File: config.mk
export PLATFORM = ihp-sg13g2
export DESIGN_NAME = fas_peak_scheduler_flat
export DESIGN_NICKNAME = d
export VERILOG_FILES = /design/src/rtl/fas_peak_scheduler_if.sv /design/src/rtl/fas_peak_scheduler.sv /design/src/flat_wrapper.sv
export SDC_FILE = /design/constraint.sdc
export NUM_CORES = 1
export LEC_CHECK = 0
export BUFFER_PORTS_ARGS = -buffer_cell sg13g2_buf_4
export CORE_MARGIN = 20
export CORE_UTILIZATION = 53
export DETAILED_ROUTE_END_ITERATION = 6
export PLACE_DENSITY = 0.89
export SETUP_SLACK_MARGIN = 0.02
export SLEW_MARGIN = 20
export SYNTH_ARGS = -nofsm -noshare
export SYNTH_HDL_FRONTEND = slang
export SYNTH_SLANG_ARGS = --single-unit
export TNS_END_PERCENT = 5
File: constraint.sdc
create_clock -name i_clk -period 4.2 [get_ports i_clk]
set_input_delay 0.84 -clock i_clk [delete_from_list [all_inputs] [get_ports i_clk]]
set_output_delay 0.84 -clock i_clk [all_outputs]
set_load 0.01 [all_outputs]
File: src/rtl/fas_peak_scheduler_if.sv
// ---------------------------------------------------------------------------
// fas_peak_scheduler_if
// Bundle between the FAS peak scheduler, the FFT front end, the 16-bin
// squared-magnitude buffer array and the downstream frequency-decision logic.
//
// Signals:
//   fft_valid  - FFT frame valid strobe (into the scheduler)
//   fft_ready  - scheduler can accept a frame (IDLE only)
//   buf_enable - one-cycle enable pulse to the buffer array
//   buf_done   - buffer array done flag
//   sum_bus    - NBINS packed sums, bin k at [SUM_W*k +: SUM_W]
//   tag_bus    - NBINS packed 4-bit tags, bin k at [4k +: 4]
//   peak_valid - one-cycle pulse, peak_tag/peak_sum are new
//   peak_tag   - tag of the maximum-energy bin (held)
//   peak_sum   - energy of that bin (held)
//   drop_cnt   - saturating count of strobes seen while busy
//
// Modports:
//   slave  - the scheduler's view
//   master - the surrounding environment's view
// ---------------------------------------------------------------------------
interface fas_peak_scheduler_if #(
  parameter int NBINS = 16,
  parameter int SUM_W = 32
);
  logic                   fft_valid;
  logic                   fft_ready;
  logic                   buf_enable;
  logic                   buf_done;
  logic [NBINS*SUM_W-1:0] sum_bus;
  logic [NBINS*4-1:0]     tag_bus;
  logic                   peak_valid;
  logic [3:0]             peak_tag;
  logic [SUM_W-1:0]       peak_sum;
  logic [7:0]             drop_cnt;

  modport slave (
    input  fft_valid, buf_done, sum_bus, tag_bus,
    output fft_ready, buf_enable, peak_valid, peak_tag, peak_sum, drop_cnt
  );

  modport master (
    output fft_valid, buf_done, sum_bus, tag_bus,
    input  fft_ready, buf_enable, peak_valid, peak_tag, peak_sum, drop_cnt
  );
endinterface

File: src/rtl/fas_peak_scheduler.sv
// ---------------------------------------------------------------------------
// fas_peak_scheduler
// Sequencing controller for the FAS magnitude stage. Accepts an FFT frame
// strobe, pulses the buffer array enable, waits for its done flag, then
// walks the 16 sum/tag pairs through one shared comparator to find the
// peak-energy bin and reports it with a one-cycle valid pulse.
//
// Ports:
//   i_clk  - system clock, all logic on posedge
//   i_rst  - synchronous active-high reset
//   io_bus - fas_peak_scheduler_if slave modport (handshake, buffer bus,
//            peak result, drop counter)
// ---------------------------------------------------------------------------
module fas_peak_scheduler #(
  parameter int NBINS = 16,
  parameter int SUM_W = 32
) (
  input  logic                 i_clk,
  input  logic                 i_rst,
  fas_peak_scheduler_if.slave  io_bus
);

  typedef enum logic [2:0] {
    S_IDLE,
    S_ENA,
    S_WAIT,
    S_SCAN,
    S_REPORT
  } state_t;

  state_t           r_state;
  logic [3:0]       r_idx;
  logic [SUM_W-1:0] r_best_sum;
  logic [3:0]       r_best_tag;
  logic             r_buf_enable;
  logic             r_peak_valid;
  logic [3:0]       r_peak_tag;
  logic [SUM_W-1:0] r_peak_sum;
  logic [7:0]       r_drop_cnt;

  logic [SUM_W-1:0] w_sum_sel;
  logic [3:0]       w_tag_sel;
  logic             w_take;
  logic [SUM_W-1:0] w_next_sum;
  logic [3:0]       w_next_tag;

  // The single shared comparator: a 16:1 mux on the scan index feeds one
  // strict unsigned compare. Strict ">" keeps the earlier (lower) bin on ties.
  always_comb begin
    w_sum_sel  = io_bus.sum_bus[r_idx*SUM_W +: SUM_W];
    w_tag_sel  = io_bus.tag_bus[r_idx*4 +: 4];
    w_take     = (w_sum_sel > r_best_sum);
    w_next_sum = w_take ? w_sum_sel : r_best_sum;
    w_next_tag = w_take ? w_tag_sel : r_best_tag;
  end

  // Main controller. All outputs except fft_ready are registered here. The
  // result registers are loaded on the last SCAN compare so the valid pulse
  // lines up with the REPORT state. drop_cnt counts strobes rejected while
  // busy and sticks at 255 until reset.
  always_ff @(posedge i_clk) begin
    if (i_rst) begin
      r_state      <= S_IDLE;
      r_idx        <= '0;
      r_best_sum   <= '0;
      r_best_tag   <= '0;
      r_buf_enable <= 1'b0;
      r_peak_valid <= 1'b0;
      r_peak_tag   <= '0;
      r_peak_sum   <= '0;
      r_drop_cnt   <= '0;
    end else begin
      r_buf_enable <= 1'b0;
      r_peak_valid <= 1'b0;

      if (io_bus.fft_valid && (r_state != S_IDLE) && (r_drop_cnt != 8'hFF)) begin
        r_drop_cnt <= r_drop_cnt + 8'd1;
      end

      case (r_state)
        S_IDLE: begin
          if (io_bus.fft_valid) begin
            r_state      <= S_ENA;
            r_buf_enable <= 1'b1;
          end
        end
        S_ENA: begin
          r_state <= S_WAIT;
        end
        S_WAIT: begin
          // Bin 0 seeds the running best so the scan only needs 15 compares.
          if (io_bus.buf_done) begin
            r_best_sum <= io_bus.sum_bus[SUM_W-1:0];
            r_best_tag <= io_bus.tag_bus[3:0];
            r_idx      <= 4'd1;
            r_state    <= S_SCAN;
          end
        end
        S_SCAN: begin
          r_best_sum <= w_next_sum;
          r_best_tag <= w_next_tag;
          r_idx      <= r_idx + 4'd1;
          if (r_idx == 4'(NBINS - 1)) begin
            r_state      <= S_REPORT;
            r_peak_valid <= 1'b1;
            r_peak_tag   <= w_next_tag;
            r_peak_sum   <= w_next_sum;
          end
        end
        S_REPORT: begin
          r_state <= S_IDLE;
        end
        default: begin
          r_state <= S_IDLE;
        end
      endcase
    end
  end

  // fft_ready is the only decoded output; everything else comes straight
  // from a register.
  always_comb begin
    io_bus.fft_ready  = (r_state == S_IDLE);
    io_bus.buf_enable = r_buf_enable;
    io_bus.peak_valid = r_peak_valid;
    io_bus.peak_tag   = r_peak_tag;
    io_bus.peak_sum   = r_peak_sum;
    io_bus.drop_cnt   = r_drop_cnt;
  end

endmodule

File: src/flat_wrapper.sv
// flat-port wrapper written by rule: the top's interface ports become plain ports
module fas_peak_scheduler_flat 
#(
  parameter int NBINS = 16,
  parameter int SUM_W = 32
)
  (i_clk, i_rst, io_bus_fft_valid, io_bus_buf_done, io_bus_sum_bus, io_bus_tag_bus, io_bus_fft_ready, io_bus_buf_enable, io_bus_peak_valid, io_bus_peak_tag, io_bus_peak_sum, io_bus_drop_cnt);
  fas_peak_scheduler_if #(.NBINS(NBINS), .SUM_W(SUM_W)) io_bus_i ();
  input  logic i_clk;
  input  logic i_rst;
  input wire logic [$bits(io_bus_i.fft_valid)-1:0] io_bus_fft_valid;
  input wire logic [$bits(io_bus_i.buf_done)-1:0] io_bus_buf_done;
  input wire logic [$bits(io_bus_i.sum_bus)-1:0] io_bus_sum_bus;
  input wire logic [$bits(io_bus_i.tag_bus)-1:0] io_bus_tag_bus;
  output wire logic [$bits(io_bus_i.fft_ready)-1:0] io_bus_fft_ready;
  output wire logic [$bits(io_bus_i.buf_enable)-1:0] io_bus_buf_enable;
  output wire logic [$bits(io_bus_i.peak_valid)-1:0] io_bus_peak_valid;
  output wire logic [$bits(io_bus_i.peak_tag)-1:0] io_bus_peak_tag;
  output wire logic [$bits(io_bus_i.peak_sum)-1:0] io_bus_peak_sum;
  output wire logic [$bits(io_bus_i.drop_cnt)-1:0] io_bus_drop_cnt;
  assign io_bus_i.fft_valid = io_bus_fft_valid;
  assign io_bus_i.buf_done = io_bus_buf_done;
  assign io_bus_i.sum_bus = io_bus_sum_bus;
  assign io_bus_i.tag_bus = io_bus_tag_bus;
  assign io_bus_fft_ready = io_bus_i.fft_ready;
  assign io_bus_buf_enable = io_bus_i.buf_enable;
  assign io_bus_peak_valid = io_bus_i.peak_valid;
  assign io_bus_peak_tag = io_bus_i.peak_tag;
  assign io_bus_peak_sum = io_bus_i.peak_sum;
  assign io_bus_drop_cnt = io_bus_i.drop_cnt;
  fas_peak_scheduler #(.NBINS(NBINS), .SUM_W(SUM_W)) u_core (.i_clk(i_clk), .i_rst(i_rst), .io_bus(io_bus_i));
endmodule
==> metrics.yaml, run 1 <==
timing:
  slew_headroom_pct: 79.3
  fin_ws_ns: 0.506
  worst_pin_slew_ns: 0.518
  finalCritPeriodShare_pct: 88.0
  drv_slew: 0
  hold_viol: 0
  drv_fanout: 1
  clock_skew_ns: 0.0113
  max_freq_mhz: 271
  finalSetupViolations: 0
  tns_ns: 0
  post-route-min-period_ns: 3.69
  rsz0062_at_grt: "false"
grt:
  grt_pass1_vias: 12400
  overflow: 0
  grt_max_degree: 17
  grt_antenna_before_repair: 0
  grt_first_pass_wirelength_um: 114000
  track_usage_pct: 21.0
clock_network:
  clock_path_buffers: 2
  clock_latency_ns: 0.30
  cts_tree: "done"
  post_cts_resized: 0
  root_buffer: "buf_8"
  clkTransAtPathRegs_ns: 0.03
  cts_buffers: 17
  clock_sinks: 89
  cts_setup_buffers: 0
  cts_max_level: 4
  postCtsHoldBufs: 0
run:
  maxCapViolCount: 0
worst_setup_path:
  crit_chain: "buf_2 > buf_1 > buf_1 > buf_1 > mux4_1 > mux4_1 > nand3_1 > a21oi_1 > a21oi_1 > o21ai_1 > nor4_1 > o21ai_1 > o21ai_1 > buf_1 > buf_2 > mux2_1 > a221oi_1"
  crit_type: "flop to flop"
  crit_required_ns: 4.35
  cp.arrival_ns: 3.84
  endpoint_kind: "flop"
  critPathSlowestCell: "o21ai_1"
  cpMostUsedCell: "buf_1"
  crit_fanout: 8
  cp-start-kind: "flop"
  slowest_delay_ns: 0.39
synthesis:
  synth_area_um2: 18500
  ys.flop_type: "dfrbpq_1"
  synth-seq-cells: 89
  syn_inst: 1008
  synth.distinct_cells: 35
  yosys_warnings: 1
  syn_area_per_cell_um2: 18.4
  ys_seq_area_share_pct: 23.5
detailed_routing:
  routedWlPerCell_um: 46.9
  post-route-drc-count: 0
  drt_pass1_iterations: 5
  ant_nets: 0
  num_vias: 12300
  drt_iter0_markers: 1133
  viasPerCell: 6.94
  routed_wl_um: 83400
pwr:
  ir_drop_mv: 2.53
  switchingPower_mw: 0.605
  clkPwrFrac_pct: 29.9
  switching_share_pct: 21.2
  combPwrFrac_pct: 28.2
  p_leak_nw: 635
  seqPwrFrac_pct: 41.9
  p_int_mw: 2.24
  power_per_cell_area_nw_per_um2: 99.8
  power.total_mw: 2.85
finish:
  num_antenna_cells: 0
  final_nets: 2351
  area_growth_pct: 54.1
  drive_gt1_share_pct: 37.1
die:
  rows: 48
  tap_cells: 0
  io_pins: 627
  core_um2: 33900
  die_area_um2: 51500
  fp.dieW_um: 227
  start_util_pct: 54.7
  die_h_um: 227
place:
  dp_slack_ns: 0.365
  io_buffer_count: 626
  gp_congestion: 0.771
  place_hpwl_um: 75000
worst_hold_path:
  hold_path.class: "flop to flop"
run_status:
  outcome: "complete, but fails checks"
  violations: "fanout limit"
-- cells in the mapped netlist (2+ instances only) --
cell type / count / area [um2]
or4_1: 4 / 58.1
buf_8: 27 / 637
and3_1: 5 / 63.5
a221oi_1: 50 / 726
a22oi_1: 19 / 206
buf_1: 51 / 370
dfrbpq_1: 89 / 4360
nand2_1: 77 / 559
and4_1: 6 / 87.1
buf_2: 11 / 99.8
nor3_1: 23 / 209
nand3_1: 19 / 172
nand2b_1: 19 / 172
xnor2_1: 16 / 232
nor4_1: 5 / 54.4
nand3b_1: 4 / 50.8
nor2_1: 52 / 377
a21oi_1: 53 / 481
xor2_1: 4 / 58.1
or2_1: 10 / 90.7
buf_4: 11 / 160
inv_1: 60 / 327
mux4_1: 145 / 5520
nand4_1: 5 / 54.4
or3_1: 4 / 50.8
and2_1: 15 / 136
inv_4: 2 / 21.8
a21o_1: 4 / 50.8
buf_16: 5 / 227
mux2_1: 107 / 1940
o21ai_1: 98 / 889
nor2b_1: 5 / 45.4
-- logic make-up (layout without fill, tap and decap cells) --
logic type	Yosys count	after routing	share of synthesized area, %
xor+xnor	20	20	1.57
flops	89	89	23.5
buf+inv	167	847	9.94
simple gates	255	255	12.0
compound gates	224	224	12.7
mux	252	252	40.3
other cells	1	89	0.0392
-- area by class of cell --
| cell class | instances | area (um2) |
|---|---|---|
| inverter | 62 | 348 |
| clock inverter | 7 | 38.1 |
| sequential | 89 | 4360 |
| timing repair buffer | 761 | 10100 |
| multi-input combinational | 751 | 12300 |
| tie | 89 | 646 |
| fill | 1150 | 5320 |
| clock buffer | 17 | 749 |
-- stage by stage --
| step | hold WS, ns | utilization (%) | instance area, um2 | cells |
|---|---|---|---|---|
| 6_report | 0.307 | 84.3 | 28600 | 1776 |
| 5_1_grt | 0.331 | 84.3 | 28600 | 1776 |
| 4_1_cts | 0.309 | 84.3 | 28600 | 1776 |
| 3_5_place_dp | 0.300 | 82.0 | 27800 | 1752 |
| 3_3_place_gp | 0.288 | 82.0 | 27800 | 1752 |
| 2_1_floorplan | 0.280 | - | 19200 | 1096 |
-- layer usage --
layer   GRT usage, %  routed length [um]
Metal2          49.6               38900
Metal5         0.296                 365
Metal4          2.04                5980
Metal3          33.8               38100
-- worst max-delay path, delay by kind of cell (launching register included) --
family	cells	cell delay, ns
DFF	1	0.31
and+or+nand+nor	2	0.27
muxes	3	0.74
buffers and inverters	6	1.32
AOI/OAI and AO/OA	6	0.91
-- flip-flops by register name (all words and copies together) (netlist names) --
| name | flops |
|---|---|
| u_core.r_best_sum | 32 |
| u_core.r_best_tag | 4 |
| u_core.r_idx | 4 |
| u_core.r_state | 3 |
| u_core.io_bus.peak_valid | 1 |
| u_core.io_bus.drop_cnt | 8 |
| u_core.io_bus.peak_sum | 32 |
| u_core.io_bus.peak_tag | 4 |
| u_core.io_bus.buf_enable | 1 |
-- placed cells by master, fill, tap and decap left out, types with 2 or more instances in the layout --
master / netlist / final
buf_16: 5 / 16
nand3_1: 19 / 19
nor2_1: 52 / 52
or2_1: 10 / 10
nand2b_1: 19 / 19
mux4_1: 145 / 145
nor2b_1: 5 / 5
and4_1: 6 / 6
o21ai_1: 98 / 98
inv_4: 2 / 2
or3_1: 4 / 4
and2_1: 15 / 15
xnor2_1: 16 / 16
xor2_1: 4 / 4
nand4_1: 5 / 5
dfrbpq_1: 89 / 89
a21oi_1: 53 / 53
tiehi: 1 / 89
nand3b_1: 4 / 4
buf_4: 11 / 626
mux2_1: 107 / 107
a221oi_1: 50 / 50
or4_1: 4 / 4
nand2_1: 77 / 77
nor4_1: 5 / 5
a22oi_1: 19 / 19
inv_1: 60 / 67
buf_2: 11 / 12
buf_1: 51 / 123
nor3_1: 23 / 23
a21o_1: 4 / 4
and3_1: 5 / 5
-- final timing paths --
path                                       startpoint               endpoint  slack [ns]  cells after the start
worst min-delay path            u_core.r_best_sum[16]  u_core.r_best_sum[16]        0.31                      2
worst max-delay path                  u_core.r_idx[2]   u_core.r_best_tag[0]        0.51                     17
worst min register to register  u_core.r_best_sum[16]  u_core.r_best_sum[16]        0.31                      2
worst max register to register        u_core.r_idx[2]   u_core.r_best_tag[0]        0.51                     17
-- power by group through the flow --
stage	logic, mW	clock network [mW]	registers [mW]
after floorplan	0.402	0	1.20
after global placement	0.751	0	1.20
after detailed placement	0.779	0	1.20
after CTS	0.783	0.857	1.19
after global routing	0.840	0.888	1.20
final	0.802	0.852	1.19
No activity file was read; power rests on OpenSTA's default activity.
==> run 2, diff against run 1 <==
- PLACE_DENSITY: 0.89 -> 0.95
==> run 2 against run 1 <==
Effect of this change:
- the flow still finishes with violations (fanout limit)
- via count rose by 6.6%
- setup slack gained 0.063 ns
- non-clock buffer count up 4
- wire length is 5.1% higher
- critical endpoint is now u_core.r_best_sum[28]
- largest cell class unchanged
- largest power group unchanged
==> metrics.yaml, run 2 (synthesized netlist as in run 1, its figures left out) <==
worst_setup_path:
  crit_chain: "buf_1 > buf_1 > buf_1 > buf_1 > mux4_1 > mux4_1 > xnor2_1 > o21ai_1 > or4_1 > or3_1 > or4_1 > o21ai_1 > buf_1 > buf_1 > mux2_1 > a221oi_1"
  slowest_delay_ns: 0.29
  critPathSlowestCell: "dfrbpq_1"
  path_buf_inv: 6
  cp-start-kind: "flop"
  cpMostUsedCell: "buf_1"
  crit_required_ns: 4.35
  crit_type: "flop to flop"
  endpoint_kind: "flop"
  path_delay_family: "buffers and inverters"
  cp.arrival_ns: 3.79
  crit_fanout: 8
finish:
  multi_input_area_um2: 12300
  fin_area_um2: 28600
  final_cell_mix: "buf_4 (626), mux4_1 (145), buf_1 (130)"
  drive_gt1_share_pct: 36.9
  final_cells: 1780
  seq_area_um2: 4360
  mostFrequentLayoutCell: "buf_4"
  final_nets: 2355
  num_antenna_cells: 0
  fillers: 984
  area_growth_pct: 54.2
die:
  start_util_pct: 54.7
  die_h_um: 227
  fp.dieW_um: 227
  core_um2: 33900
  io_pins: 627
  tap_cells: 0
  die_area_um2: 51500
  rows: 48
clock_network:
  clkTransAtPathRegs_ns: 0.03
  cts_buffers: 17
  cts_tree: "done"
  post_cts_resized: 0
  root_buffer: "buf_8"
  cts_max_level: 4
  cts_setup_buffers: 0
  clock_path_buffers: 2
  clock_sinks: 89
  clock_latency_ns: 0.30
  postCtsHoldBufs: 0
timing:
  drv_fanout: 1
  hold_viol: 0
  drv_slew: 0
  slew_headroom_pct: 76.2
  max_freq_mhz: 275
  worst_pin_slew_ns: 0.596
  finalSetupViolations: 0
  post-route-min-period_ns: 3.63
  tns_ns: 0
  rsz0062_at_grt: "false"
  fin_hold_ws_ns: 0.302
  clock_skew_ns: 0.0158
  finalCritPeriodShare_pct: 86.5
place:
  gp_congestion: 0.779
  placed_area_um2: 27800
  place_hpwl_um: 78000
  io_buffer_count: 626
  dp_cells: 1756
detailed_routing:
  wl_metal4_um: 10600
  wl_metal3_um: 37600
  viasPerCell: 7.38
  num_vias: 13100
  wl_metal2_um: 38800
  drt_iter0_markers: 1340
  ant_nets: 0
  routedWlPerCell_um: 49.2
  post-route-drc-count: 0
  drt_pass1_iterations: 5
  routed_wl_um: 87600
grt:
  grt_pass1_vias: 12600
  grt_antenna_before_repair: 0
  overflow: 0
  grt_max_degree: 17
  grt_first_pass_wirelength_um: 119000
  track_usage_pct: 21.9
run_status:
  violations: "fanout limit"
  outcome: "complete, but fails checks"
run:
  maxCapViolCount: 0
pwr:
  power_per_cell_area_nw_per_um2: 100
  ir_drop_mv: 3.47
  p_leak_nw: 665
worst_hold_path:
  hold_path.class: "flop to flop"
run 2: per-stage QoR:
step	worst slack (ns)	total power, mW	utilization, %
floorplan	1.37	1.60	-
global placement	0.687	1.95	82.0
detailed placement	0.532	1.99	82.0
CTS	0.617	2.84	84.4
global route	0.435	2.93	84.4
finish	0.569	2.87	84.4
run 2: report_power, final:
group | total, mW | switching, mW | internal (mW)
Combinational | 0.820 | 0.328 | 0.491
Clock | 0.851 | 0.276 | 0.575
Sequential | 1.20 | 0.0185 | 1.18
Total | 2.87 | 0.623 | 2.24
run 2: worst paths after layout:
| kind | end | start | depth (start not counted) | slack, ns |
|---|---|---|---|---|
| worst max-delay path | u_core.r_best_sum[28] | u_core.r_idx[2] | 16 | 0.57 |
| worst min-delay path | u_core.r_best_tag[2] | u_core.r_best_tag[2] | 2 | 0.30 |
| worst max register to register | u_core.r_best_sum[28] | u_core.r_idx[2] | 16 | 0.57 |
| worst min register to register | u_core.r_best_tag[2] | u_core.r_best_tag[2] | 2 | 0.30 |
run 2: routing by layer:
layer,part of all wire (%),GRT usage [%],vias up
Metal2,44,52.4,6258
Metal5,0.74,0.478,-
Metal3,43,33.2,1280
Metal4,12,4.15,48
Metal1,-,-,5559
run 2: layout make-up:
cell class,count,share of cell area [%]
repair buffers,765,35.4
clock inverters,7,0.133
multi-input cells,751,43.1
clock buffers,17,2.62
tie cells,89,2.26
flip-flops and latches,89,15.3
inverters,62,1.22
run 2: worst register-to-register path: cells and delay by family, from the launching register on:
kind | cells | stage delay (ns)
DFF | 1 | 0.29
buffers and inverters | 6 | 1.39
xor gates and xnor gates | 1 | 0.11
AOI/OAI and AO/OA | 3 | 0.36
and+or+nand+nor | 3 | 0.63
muxes | 3 | 0.71
